## src/rtl/sipo_rx_ctrl_pkg.sv

```systemverilog
// Shared definitions for the serial frame receive controller.
//   state_t       : controller state encoding (IDLE / DATA / STOP)
//   DEFAULT_WIDTH : default number of data bits per frame
//   clog2()       : bit-counter width helper (never returns less than 1)
package sipo_rx_ctrl_pkg;

  localparam int DEFAULT_WIDTH = 8;

  typedef enum logic [1:0] {
    IDLE = 2'b00,
    DATA = 2'b01,
    STOP = 2'b10
  } state_t;

  // Width needed to count 0 .. value-1; at least 1 bit so the counter
  // always has a legal declaration.
  function automatic int clog2(input int value);
    int w;
    w = 1;
    while ((1 << w) < value) w++;
    return w;
  endfunction

endpackage

```

## src/rtl/sipo_shift_reg.sv

```systemverilog
// Serial-in / parallel-out shift register.
// Ports:
//   Clock : system clock, rising edge
//   rst   : asynchronous active-low reset
//   en    : shift SI into the MSB and move everything one place right
//   clr   : synchronous clear, takes priority over en
//   SI    : serial input bit
//   PO    : parallel output; the first bit shifted in ends up in the LSB
module sipo_shift_reg #(
  parameter int WIDTH = 8
) (
  input  logic             Clock,
  input  logic             rst,
  input  logic             en,
  input  logic             clr,
  input  logic             SI,
  output logic [WIDTH-1:0] PO
);

  logic [WIDTH-1:0] sr;

  // NOTE: sequential state is written with non-blocking assignments only, so
  // every register samples the pre-edge values of its neighbours.
  always_ff @(posedge Clock or negedge rst) begin
    if (!rst) begin
      sr <= '0;
    end else if (clr) begin
      sr <= '0;
    end else if (en) begin
      sr <= {SI, sr[WIDTH-1:1]};
    end
  end

  assign PO = sr;

endmodule

```

## src/rtl/sipo_rx_ctrl.sv

```systemverilog
// Serial frame receive controller.
// Detects a start bit (SI low while enabled), shifts WIDTH data bits into a
// SIPO shift register, checks the stop bit and hands the word to a consumer
// over a valid/ready handshake.
// Ports:
//   Clock     : system clock, rising edge
//   rst       : asynchronous active-low reset
//   SI        : serial line, idles high
//   enable    : receiver enable; low forces / keeps the controller in IDLE
//   data      : last accepted word, LSB = first data bit received
//   valid     : data holds an unconsumed word
//   ready     : consumer takes data on an edge where valid & ready
//   frame_err : one-cycle pulse when the stop bit is sampled low
//   overrun   : sticky, a completed word was dropped
//   ovr_clr   : synchronous clear of overrun (a simultaneous set wins)
//   busy      : high while the controller is not in IDLE
module sipo_rx_ctrl
  import sipo_rx_ctrl_pkg::*;
#(
  parameter int WIDTH = DEFAULT_WIDTH
) (
  input  logic             Clock,
  input  logic             rst,
  input  logic             SI,
  input  logic             enable,
  output logic [WIDTH-1:0] data,
  output logic             valid,
  input  logic             ready,
  output logic             frame_err,
  output logic             overrun,
  input  logic             ovr_clr,
  output logic             busy
);

  localparam int CNT_W = clog2(WIDTH);
  localparam logic [CNT_W-1:0] LAST_BIT = CNT_W'(WIDTH - 1);

  state_t           state, state_next;
  logic [CNT_W-1:0] cnt, cnt_next;
  logic             sr_en, sr_clr;
  logic [WIDTH-1:0] sr_po;
  logic             stop_good, stop_bad;

  sipo_shift_reg #(
    .WIDTH (WIDTH)
  ) u_shift (
    .Clock (Clock),
    .rst   (rst),
    .en    (sr_en),
    .clr   (sr_clr),
    .SI    (SI),
    .PO    (sr_po)
  );

  always_ff @(posedge Clock or negedge rst) begin
    if (!rst) begin
      state <= IDLE;
      cnt   <= '0;
    end else begin
      state <= state_next;
      cnt   <= cnt_next;
    end
  end

  // NOTE: every signal written here gets a default first; a path that skips
  // an assignment would otherwise infer a latch.
  always_comb begin
    state_next = state;
    cnt_next   = cnt;
    sr_en      = 1'b0;
    sr_clr     = 1'b0;
    stop_good  = 1'b0;
    stop_bad   = 1'b0;
    if (!enable) begin
      // Abort from any state: no word, no framing error.
      state_next = IDLE;
      cnt_next   = '0;
    end else begin
      case (state)
        IDLE: begin
          if (!SI) begin
            state_next = DATA;
            cnt_next   = '0;
            sr_clr     = 1'b1;
          end
        end
        DATA: begin
          sr_en = 1'b1;
          if (cnt == LAST_BIT) begin
            state_next = STOP;
            cnt_next   = '0;
          end else begin
            cnt_next = cnt + CNT_W'(1);
          end
        end
        STOP: begin
          // Straight back to IDLE so the next start bit can follow at once.
          state_next = IDLE;
          stop_good  = SI;
          stop_bad   = !SI;
        end
        default: begin
          state_next = IDLE;
          cnt_next   = '0;
        end
      endcase
    end
  end

  // Registered outputs; busy is taken from the next state so it is a flop
  // that lines up with the state register.
  always_ff @(posedge Clock or negedge rst) begin
    if (!rst) begin
      data      <= '0;
      valid     <= 1'b0;
      frame_err <= 1'b0;
      overrun   <= 1'b0;
      busy      <= 1'b0;
    end else begin
      frame_err <= stop_bad;
      busy      <= (state_next != IDLE);

      if (stop_good) begin
        // A pending word being consumed on this edge frees the slot.
        if (!valid || ready) begin
          data  <= sr_po;
          valid <= 1'b1;
        end
      end else if (valid && ready) begin
        valid <= 1'b0;
      end

      if (stop_good && valid && !ready) begin
        overrun <= 1'b1;
      end else if (ovr_clr) begin
        overrun <= 1'b0;
      end
    end
  end

endmodule

```

## config.mk

```make
export PLATFORM = ihp-sg13g2
export DESIGN_NAME = sipo_rx_ctrl
export DESIGN_NICKNAME = d
export VERILOG_FILES = /design/src/rtl/sipo_rx_ctrl_pkg.sv /design/src/rtl/sipo_shift_reg.sv /design/src/rtl/sipo_rx_ctrl.sv
export SDC_FILE = /design/constraint.sdc
export NUM_CORES = 1
export LEC_CHECK = 0
export ABC_AREA = 1
export ABC_CLOCK_PERIOD_IN_PS = 800
export BUFFER_PORTS_ARGS = -buffer_cell sg13g2_buf_1
export CAP_MARGIN = 30
export CORE_AREA = 18 18 81 84
export CTS_BUF_LIST = sg13g2_buf_2
export DETAILED_ROUTE_END_ITERATION = 10
export DIE_AREA = 0 0 99 102
export GPL_ROUTABILITY_DRIVEN = 0
export PLACE_DENSITY = 0.81
export SYNTH_ARGS = -nofsm -noshare
export SYNTH_HDL_FRONTEND = slang
export SYNTH_HIERARCHICAL = 1
export SYNTH_SLANG_ARGS = --single-unit
```

## constraint.sdc

```tcl
create_clock -name Clock -period 0.8 [get_ports Clock]
set_input_delay 0.08 -clock Clock [delete_from_list [all_inputs] [get_ports Clock]]
set_output_delay 0.08 -clock Clock [all_outputs]
set_load 0.05 [all_outputs]
```

After elaboration in Yosys (flattened, before gate mapping)

Index checks and enable logic that the tools add are counted.

Register bits after elaboration: 25
Input port bits: 6
Output and inout bits: 12
Word-level logic and storage cells: 54

Add/sub/neg operators: 1
Equality and inequality tests: 6
Multiplexer cells: 24
Reduce and logical (&&, ||, !) cells: 15

Operator list:

| cell                  | count |
|---|---|
| $mux W8               | 2 |
| $mux W1               | 14 |
| $mux W3               | 3 |
| $pmux W3 S3           | 1 |
| $reduce_bool A2 Y1    | 4 |
| $mux W2               | 3 |
| $reduce_and A2 Y1     | 3 |
| $pmux W2 S2           | 1 |
| $add A3 B1 Y3 const B | 1 |
| $eq A3 B3 Y1 const B  | 1 |
| $logic_and A1 B1 Y1   | 3 |
| $logic_not A1 Y1      | 3 |
| $ne A3 B3 Y1 const B  | 1 |
| $eq A2 B1 Y1 const B  | 1 |
| $eq A2 B2 Y1 const B  | 1 |
| $logic_not A2 Y1      | 1 |
| $ne A2 B1 Y1 const B  | 1 |
| $ne A2 B2 Y1 const B  | 1 |
| $logic_or A1 B1 Y1    | 1 |

Logic depth before layout (Yosys ltp)

Gate-level depths: netlist of run 1.

Depth in word-level cells: 6
Depth in mapped cells: 7
Gate-level depth less buffers: 6

Modules after synthesis

The synthesis of run 1 kept the hierarchy.

Modules (own cells, without submodules):

| module         | instances | cells an instance | area an instance (um2) | seq. area each (um2) |
|---|---|---|---|---|
| sipo_rx_ctrl   | 1         | 75                | 1324.5                 | 832.8 |
| sipo_shift_reg | 1         | 35                | 620.5                  | 391.9 |

Worst setup path after synthesis of run 1

Ideal clock, no wire load.

Path kind: reg-to-reg
From: register valid
To: register overrun
Arrival time: 0.698 ns
Required time: 0.673 ns
Slack: -0.025 ns
Cell stages (with the launch flop): 5
Buffers on the path: 1
Clock period less this slack: 0.825 ns
Path through: dfrbpq_1 -> nand2b_1 -> buf_1 -> nand2b_1 -> o21ai_1

Longest elaborated chain between the ends: 3
Elaborated cells between the ends (all ways): 4
Classes of those cells: 1 x mux; 3 x reduce/logical

Ends and longest elaborated chain:

| what                                                 | RTL line            | text |
|---|---|---|
| from (decl)                                          | sipo_rx_ctrl.sv:27  | `output logic valid,` |
| from (signal assigned)                               | sipo_rx_ctrl.sv:115 | `valid <= 1'b0;` |
| from (signal assigned)                               | sipo_rx_ctrl.sv:127 | `valid <= 1'b1;` |
| from (signal assigned)                               | sipo_rx_ctrl.sv:130 | `valid <= 1'b0;` |
| $logic_and A1 B1 Y1 * (2 in series)                  | sipo_rx_ctrl.sv:133 | `if (stop_good && valid && !ready) begin` |
| $mux W1 / $reduce_bool A2 Y1 (equally long branches) | --                  |  |
| to (signal assigned)                                 | sipo_rx_ctrl.sv:117 | `overrun <= 1'b0;` |
| to (signal assigned)                                 | sipo_rx_ctrl.sv:134 | `overrun <= 1'b1;` |
| to (signal assigned)                                 | sipo_rx_ctrl.sv:136 | `overrun <= 1'b0;` |
| to (decl)                                            | sipo_rx_ctrl.sv:30  | `output logic overrun,` |

Every way passes the cells marked *; elsewhere a longest branch is shown, timed or not.
A chain may end at the register's enable or synchronous reset.

Worst setup path in the final report of run 1

From: register state[0]
To: register data[3]

Longest elaborated chain between the ends: 4

Ends and longest elaborated chain:

| what                        | RTL line            | text |
|---|---|---|
| from (decl)                 | sipo_rx_ctrl.sv:38  | `state_t state, state_next;` |
| from (signal assigned)      | sipo_rx_ctrl.sv:60  | `state <= state_next;` |
| $eq A2 B2 Y1                | sipo_rx_ctrl.sv:79  | `case (state)` |
| $mux W1                     | sipo_rx_ctrl.sv:79  |  |
| $mux W1                     | sipo_rx_ctrl.sv:74  | `if (!enable) begin` |
| $reduce_and A2 Y1 (no line) | --                  |  |
| to (signal assigned)        | sipo_rx_ctrl.sv:126 | `data <= sr_po;` |
| to (decl)                   | sipo_rx_ctrl.sv:26  | `output logic [WIDTH-1:0] data,` |

No other way between the ends.

==> summary.md, run 1 <==
| Metric | Value |
|---|---|
| Synthesized Nets | 116 |
| Setup violators final | 14 |
| Period minus WS final | 0.857 ns |
| Failing checks | negative setup slack |
| Share of cells above drive strength 1 | 0.208 |
| Ys Warns | 4 |
| Length of routed wiring on Metal2 | 1740 um |
| Metal3 wire len | 1360 um |
| Area grow syn2layout | 18.2% |
| Hold path depth | 2 |
| ANT cells | 0 |
| Fill cells | 223 |
| Clock root cell | buf_2 |
| Final HPWL DP | 2320 um |
| Die Ht | 102 um |
| Pins over their fanout limit | 0 |
| CP required | 0.90 ns |
| Worst min-delay path class | in2reg |
| R2R depth | 7 |
| Net switching power | 0.398 mW |
| Internal | 1.95 mW |
| Largest net degree at the start of global routing | 9 |
| CTS Buf Count | 5 |
| Main area contributors after synthesis | dfrbpq_1 (63%), nand2_1 (13%), nand3_1 (8.9%) |
| Final Hold Fails | 0 |
| Hold slack | 0.0539 ns |
| Maxcap violations | 0 |
| Worst Path Arrival | 0.95 ns |
| Tap cells | 0 |
| Initial antenna violation count | 0 |
| Port bufs | 17 |
| Residual DRC count | 0 |
| First-pass GRT wire length | 5420 um |
| Worst rel slew slack | 0.910 |
| CP Max Fanout | 8 |
| Starting Density | 0.485 |
| Top-area cell type share of the netlist area | 0.630 |
| Worst-Skew Late Latency | 0.21 ns |
| Post-DR wirelength/cell | 21.2 um |
| P_leak | 117 nW |
| Drt pass-1 iters | 4 |
| Fin. max-slew vios | 0 |
| Highest metal used | Metal4 |
| Reg clk slew, reported paths | 0.08 ns |
| Part of the cycle the worst path needs | 1.07 |
| Count of cell types in the netlist | 17 |
| Synth area leader | dfrbpq_1 |
| Area post-placement | 0.00213 sq mm |
| Total track usage | 0.0496 |
| CTS sink count | 25 |
| Core Region | 0.00401 sq mm |
| Design Power | 2.35 mW |
| Sw frac | 0.170 |
| Routed wire length | 3160 um |
| Seq/Total Area, Yosys | 0.630 |
| CTS Buffer Depth | 2 |
| Sequential share of power | 0.766 |
| Worst setup margin | -0.0568 ns |
| Pre-CTS setup slack | -0.0776 ns |
| Startpoint Class | flip-flop |
| Outcome | finished with violations |
| Critical Path End Type | flip-flop |
| CTS tree | built |
| Vias in the first global route | 874 |
| Starting DRT DRC Count | 63 |
| Setup CP Type | reg2reg |
| IO Count | 18 |
| Die area | 0.0101 sq mm |
| RSZ-0062 raised after global routing | yes |
| Reg area | 0.00123 sq mm |
| Combinational power share | 0.062 |
| GRT Residual Overflow | 0 |
| Metal4 Wirelength | 49 um |
| F_max | 1.17 GHz |
| Vias | 804 |
| Post-Synthesis Cells | 110 |
| Die width | 99 um |
| Design Area, Final | 0.00230 sq mm |
| Register bit total from synthesis | 25 |
| Multi-input logic area | 653 sq um |
| Worst reg2reg setup slack | -0.06 ns |
| Nets | 154 |
| Syn Area/Cell | 17.7 sq um |
| Max Clock Skew | 0.00790 ns |
| Post-route ant nets | 0 |
| Avg Vias per Cell | 5.40 |
| # rows | 17 |
| Pwr per Cell Area | 1020 mW/mm^2 |
| Clock share of power | 0.173 |
| Post-Syn Area | 0.00195 sq mm |
| Worst slew pin tran | 0.225 ns |
| CTS H-Tree Depth | 2 |
| Max VDD drop | 12.1 mV |
[per-stage QoR]
stage,util,setup TNS [ns],cells
after floorplan,-,0,110
after global placement,0.532,0,137
after detailed placement,0.532,-0.597,137
after global routing,0.573,-1.58,149
after CTS,0.563,-0.0287,150
final,0.573,-0.454,149
[path summary, 6_finish.rpt]
kind | startpoint | end
setup / recovery | state[0]$_DFF_PN0_ | data[3]$_DFFE_PN0P_
hold / removal | SI | frame_err$_DFF_PN0_
setup reg to reg | state[0]$_DFF_PN0_ | data[3]$_DFFE_PN0P_
hold reg to reg | data[1]$_DFFE_PN0P_ | data[1]$_DFFE_PN0P_
max in group asynchronous | rst | u_shift/PO[6]$_DFFE_PN0P_
min in group asynchronous | rst | busy$_DFF_PN0_
[power groups by stage]
stage,registers [mW],logic (mW),clock network [mW]
2_1_floorplan,1.83,0.0741,0
3_3_place_gp,1.83,0.123,0
3_5_place_dp,1.83,0.132,0
4_1_cts,1.80,0.134,0.418
5_1_grt,1.80,0.164,0.478
6_report,1.80,0.145,0.405
[critical path, stage by stage (launching register included)]
cell	delay [ns]
dfrbpq_2	0.21
inv_4	0.03
nand3_1	0.11
nor2b_2	0.13
nand2_2	0.09
buf_8	0.09
nand2_1	0.03
nand2_1	0.04
[kinds of logic (layout without fill, tap and decap cells)]
kind of cell,after synthesis,count (layout),synth area share
DFF,25,25,0.630
buffers and inverters,10,49,0.0504
and+or+nand+nor,69,69,0.290
AOI/OAI and AO/OA,6,6,0.0299
[per-layer routing]
metal / track usage / vias up
Metal5: 0 / -
Metal4: 0 / 0
Metal3: 0.0784 / 12
Metal2: 0.125 / 340
Metal1: - / 452
[placed cells by master, fill, tap and decap left out, drive strengths merged]
master       Yosys  routed
dlygate4sd3      0       1
nor3             2       2
dfrbpq          25      25
nand2b           3       3
nor2             7       7
inv              7      10
a21o             1       1
a21oi            3       3
buf              3      38
nand3           19      19
nand2           37      37
nor2b            1       1
o21ai            2       2
[cell type report]
type / count / share of cell area
flip-flops and latches: 25 / 0.535
clock buffers: 5 / 0.0197
inverters: 7 / 0.0197
repair buffers: 34 / 0.134
multi-input cells: 75 / 0.284
clock inverters: 3 / 0.00710
[synthesized netlist by cell type]
| cell type | n |
|---|---|
| nand2_1 | 36 |
| dfrbpq_1 | 25 |
| nand3_1 | 19 |
| inv_1 | 6 |
| nor2_1 | 6 |
| a21oi_1 | 3 |
| nand2b_1 | 3 |
| buf_8 | 2 |
| o21ai_1 | 2 |
| a21o_1 | 1 |
| buf_1 | 1 |
| inv_4 | 1 |
| nand2_2 | 1 |
| nor2_2 | 1 |
| nor2b_2 | 1 |
| nor3_1 | 1 |
| nor3_2 | 1 |
[sequential cells by signal, summed over array words and instances (netlist names)]
name,flops
state,2
u_shift/PO,8
valid,1
frame_err,1
overrun,1
busy,1
data,8
cnt,3
[timing repair]
| action | CTS | global route |
|---|---|---|
| endpoints found under the hold margin | 0 | 1 |
| hold buffers | 0 | 1 |
| endpoints found under the setup margin | 17 | 25 |
| gates resized for setup | 5 | 11 |
| setup buffers | 5 | 0 |
| pin swaps | 0 | 5 |
| cloned | 0 | 0 |
(Power assumes the default switching activity.)
==> inputs of run 2 (changes only) <==
==> constraint.sdc (replaced) <==
create_clock -name Clock -period 0.8 [get_ports Clock]
set_input_delay 0.08 -clock Clock [delete_from_list [all_inputs] [get_ports Clock]]
set_output_delay 0.08 -clock Clock [all_outputs]
set_load 0.01 [all_outputs]
==> summary.md, run 2 (synthesized netlist as in run 1, its figures left out) <==
| Metric | Value |
|---|---|
| GRT Metal4 Usage | 0 |
| Critical Path End Type | flip-flop |
| Area grow syn2layout | 21.9% |
| Starting Density | 0.485 |
| Period minus WS final | 0.886 ns |
| Residual DRC count | 0 |
| Commonest non-fill, non-tap cell in the layout | buf_1 |
| Total track usage | 0.0501 |
| Avg Vias per Cell | 5.73 |
| Share of cells above drive strength 1 | 0.258 |
| Design Area, Final | 0.00237 sq mm |
| Cell mode on critical path | nand2_2 |
| CTS H-Tree Depth | 2 |
| First-pass GRT wire length | 5490 um |
| ANT cells | 0 |
| Routed wire length | 3430 um |
| Post-DR wirelength/cell | 22.1 um |
| Worst rel slew slack | 0.918 |
| Metal2 Track Usage GR | 0.142 |
| R2R depth | 7 |
| Fin. max-slew vios | 0 |
| Part of the cycle the worst path needs | 1.11 |
| Post-route ant nets | 0 |
| Port bufs | 17 |
| Util after Layout | 0.591 |
| Final Hold Fails | 0 |
| Max Clock Skew | 0.00742 ns |
| Worst setup path startpoint | state[0]$_DFF_PN0_ |
| Area post-placement | 0.00214 sq mm |
| Setup CP Type | reg2reg |
| Clock root cell | buf_2 |
| Hold_buf cts | 0 |
| Worst setup margin | -0.0862 ns |
| Most frequent cells in the layout | buf_1 (31), dfrbpq_1 (24), nand2_1 (20), nand3_1 (19), nand2_2 (17) |
| Vias in the first global route | 855 |
| Placed instance count | 138 |
| Final std cells w/o fill | 155 |
| Metal3 usage | 0.0665 |
| GR peak layer | Metal2 |
| CP max stage delay | 0.21 ns |
| Initial antenna violation count | 0 |
| RSZ-0062 raised after global routing | yes |
| Die Ht | 102 um |
| FF-to-FF Start | state[0]$_DFF_PN0_ |
| CP Max Fanout | 8 |
| CTS Buf Count | 5 |
| Pins over their fanout limit | 0 |
| Pwr per Cell Area | 986 mW/mm^2 |
| Levels on crit path | 7 |
| Core Region | 0.00401 sq mm |
| # rows | 17 |
| Die width | 99 um |
| Multi-input logic area | 691 sq um |
| Buf+Inv Stages, Crit Path | 2 |
| Die area | 0.0101 sq mm |
| F_max | 1.13 GHz |
| P_leak | 114 nW |
| Nets | 160 |
| Startpoint Class | flip-flop |
| Failing checks | negative setup slack |
| Reg clk slew, reported paths | 0.08 ns |
| CP max-delay cell | dfrbpq_2 |
| Reg area | 0.00123 sq mm |
| GRT Residual Overflow | 0 |
| Worst reg2reg setup slack | -0.09 ns |
| Final HPWL DP | 2490 um |
| Maxcap violations | 0 |
| Worst slew pin tran | 0.205 ns |
| Starting DRT DRC Count | 76 |
| Worst Setup EP | data[0]$_DFFE_PN0P_ |
| Top delay family on crit path | simple AND/OR/NAND/NOR gates |
| Fill cells | 216 |
| Worst min-delay path class | in2reg |
| Hold slack | 0.0229 ns |
| IO Count | 18 |
| CTS Buffer Depth | 2 |
| Pre-CTS setup slack | -0.0800 ns |
| Drt pass-1 iters | 4 |
| Worst-Skew Late Latency | 0.20 ns |
| Setup violators final | 24 |
| Outcome | finished with violations |
| CTS tree | built |
| CP required | 0.89 ns |
| Tap cells | 0 |
| Worst Path Arrival | 0.98 ns |
| Max VDD drop | 4.67 mV |
| Largest net degree at the start of global routing | 9 |
| Vias | 888 |
| CTS sink count | 25 |
| Critical-path cell list | inv_4, nand3_1, nor2b_2, nand2_2, buf_8, nand2_2, nand2_2 |
| Crit Reg-Reg Endpoint | data[0]$_DFFE_PN0P_ |
-- run 2: cell types whose count changed in the layout (fill, tap and decap cells not counted), sizes merged --
cell	previous run	this run
buf	38	45
dlygate4sd3	1	0
-- run 2: final cells by class --
class	count	area share
sequential	25	0.517
clock inverter	3	0.00689
clock buffer	5	0.0191
multi-input combinational	75	0.292
timing repair buffer	40	0.144
inverter	7	0.0214
-- run 2: how the worst min path moves through the flow --
| stage | from | to | slack, ns | cells past startpoint |
|---|---|---|---|---|
| after floorplan | SI | frame_err$_DFF_PN0_ | 0.14 | 1 |
| after global placement | ovr_clr | overrun$_DFFE_PN0P_ | 0.23 | 2 |
| after detailed placement | ovr_clr | overrun$_DFFE_PN0P_ | 0.23 | 2 |
| after CTS | ovr_clr | overrun$_DFFE_PN0P_ | 0.02 | 2 |
| after global routing | ovr_clr | overrun$_DFFE_PN0P_ | 0.009 | 2 |
| final | ovr_clr | overrun$_DFFE_PN0P_ | 0.02 | 2 |
-- run 2: per-stage QoR --
stage                     power, mW  TNS (ns)
after global routing           2.41     -2.54
after floorplan                1.90         0
after CTS                      2.33    -0.512
final                          2.34     -1.45
after detailed placement       1.95    -0.756
after global placement         1.94  -0.00989
-- run 2: what timing repair did --
| item | 4_1_cts | 5_1_grt |
|---|---|---|
| gates resized for setup | 17 | 8 |
| setup buffers | 6 | 3 |
| pin swaps | 4 | 3 |
| endpoints found under the setup margin | 19 | 23 |
-- run 2: power breakdown --
| part | switching [mW] | internal (mW) |
|---|---|---|
| sequential | 0.0361 | 1.76 |
| combinational | 0.0866 | 0.0579 |
| clock | 0.260 | 0.137 |
-- run 2: metal layers --
metal   part of all wire  wire (um)  up-vias
Metal2              0.59       2020      397
Metal5                 0          0        -
Metal4             0.026         88        0
Metal3              0.39       1330       28
Metal1                 -          -      463
==> inputs of run 3 (changes only) <==
- ABC_CLOCK_PERIOD_IN_PS: 800 -> 1100
- CAP_MARGIN: 30 -> not set
- PLACE_DENSITY: 0.81 -> 0.78
- clock period: 0.8 -> 1.1 ns (I/O delays scaled with it)
==> summary.md, run 3 (synthesized netlist as in run 1, its figures left out) <==
| Metric | Value |
|---|---|
| Post-DR wirelength/cell | 20.3 um |
| Post-CTS setup buffer count | 0 |
| Pwr per Cell Area | 788 mW/mm^2 |
| Core Region | 0.00401 sq mm |
| Initial antenna violation count | 0 |
| Max VDD drop | 5.47 mV |
| Cell mode on critical path | nand2_1 |
| Hold wc startpoint | ovr_clr |
| Commonest non-fill, non-tap cell in the layout | nand2_1 |
| Setup CP Type | reg2reg |
| Most frequent cells in the layout | nand2_1 (36), dfrbpq_1 (25), buf_1 (23), nand3_1 (19), inv_1 (9) |
| Post-route ant nets | 0 |
| Combinational power share | 0.050 |
| Max Clock Skew | 0.00811 ns |
| Critical Path End Type | flip-flop |
| FF-to-FF Start | state[0]$_DFF_PN0_ |
| Total track usage | 0.0451 |
| CTS tree | built |
| Starting Density | 0.485 |
| Avg Vias per Cell | 5.69 |
| Part of the cycle the worst path needs | 0.880 |
| Setup violators final | 0 |
| Startpoint Class | flip-flop |
| CP max stage delay | 0.22 ns |
| Worst Path Arrival | 1.07 ns |
| Residual DRC count | 0 |
| F_max | 1.03 GHz |
| Share of cells above drive strength 1 | 0.0791 |
| Die area | 0.0101 sq mm |
| Worst slew pin tran | 0.258 ns |
| Hold_buf cts | 0 |
| Worst min-delay path class | in2reg |
| GRT Residual Overflow | 0 |
| Vias in the first global route | 786 |
| Nets | 144 |
| RSZ-0062 raised after global routing | no |
| Reg clk slew, reported paths | 0.07 ns |
| Clock root cell | buf_2 |
| Internal | 1.41 mW |
| Sw frac | 0.160 |
| # rows | 17 |
| P_leak | 125 nW |
| Worst rel slew slack | 0.897 |
| Final TNS setup | 0 ns |
| Vias | 791 |
| Pins over their fanout limit | 0 |
| Hold slack | 0.0524 ns |
| Net switching power | 0.269 mW |
| Area grow syn2layout | 9.42% |
| Final Hold Fails | 0 |
| CP max-delay cell | nor3_1 |
| Clock share of power | 0.172 |
| CTS sink count | 25 |
| Outcome | finished clean |
| Starting DRT DRC Count | 33 |
| Period minus WS final | 0.968 ns |
| Util after Layout | 0.531 |
| Drt pass-1 iters | 4 |
| Post-cts sizing count | 0 |
| Fin. max-slew vios | 0 |
| Port bufs | 17 |
| Routed wire length | 2830 um |
| CTS H-Tree Depth | 2 |
| CP required | 1.20 ns |
| CTS Buffer Depth | 2 |
| Final HPWL DP | 2220 um |
| CTS Buf Count | 5 |
| First-pass GRT wire length | 4800 um |
| Sequential share of power | 0.778 |
| Fill cells | 226 |
| Die width | 99 um |
| Worst-Skew Late Latency | 0.21 ns |
| Die Ht | 102 um |
| Critical-path cell list | inv_4, nand2_1, nor3_1, inv_1, nand3_1, nand2_1 |
| CP Max Fanout | 8 |
| Worst setup path startpoint | state[0]$_DFF_PN0_ |
| ANT cells | 0 |
| Maxcap violations | 0 |
| Largest net degree at the start of global routing | 9 |
| Tap cells | 0 |
| IO Count | 18 |
-- run 3: changes by cell type in the layout (fill, tap and decap cells not counted), moves of 2 or more --
cell,before,now
buf_1,31,23
nand2_1,20,36
inv_1,7,9
buf_8,2,0
buf_2,11,6
nand2_2,17,1
-- run 3: worst max-delay path, delay by kind of cell (launching register included) --
family | cells | cell delay, ns
AND/OR/NAND/NOR | 4 | 0.42
buffers and inverters | 2 | 0.23
flip-flops | 1 | 0.21
-- run 3: final timing paths --
kind | to | slack, ns | cells after the start
setup / recovery | u_shift/PO[2]$_DFFE_PN0P_ | 0.13 | 6
hold / removal | overrun$_DFFE_PN0P_ | 0.05 | 2
setup reg to reg | u_shift/PO[2]$_DFFE_PN0P_ | 0.13 | 6
hold reg to reg | data[1]$_DFFE_PN0P_ | 0.29 | 2
max in group asynchronous | data[1]$_DFFE_PN0P_ | 0.59 | 2
min in group asynchronous | state[1]$_DFF_PN0_ | 0.21 | 1
-- run 3: power groups by stage --
stage	Sequential, mW	Clock [mW]	Combinational [mW]
floorplan	1.33	0	0.0535
global placement	1.33	0	0.0786
detailed placement	1.33	0	0.0849
CTS	1.30	0.294	0.0850
global route	1.30	0.331	0.0970
finish	1.30	0.289	0.0841
-- run 3: metal layers --
layer	global-route usage	vias up	routed length [um]
Metal3	0.0606	26	1110
Metal4	0	0	143
Metal2	0.126	333	1570
Metal5	0	-	0
Metal1	-	432	-
-- run 3: final cells by class --
cell class | instances | area, sq um | area share
timing repair buffer | 24 | 176 | 0.0827
sequential | 25 | 1220 | 0.575
clock buffer | 5 | 45.4 | 0.0213
inverter | 7 | 43.5 | 0.0205
multi-input combinational | 75 | 622 | 0.292
clock inverter | 3 | 16.3 | 0.00767
-- run 3: metrics by stage --
stage / power, mW / instances / setup slack [ns] / instance area, sq um
2_1_floorplan: 1.38 / 110 / 0.286 / 1950
3_3_place_gp: 1.41 / 131 / 0.222 / 2070
3_5_place_dp: 1.42 / 131 / 0.160 / 2070
4_1_cts: 1.68 / 139 / 0.141 / 2130
5_1_grt: 1.73 / 139 / 0.0301 / 2130
6_report: 1.68 / 139 / 0.132 / 2130
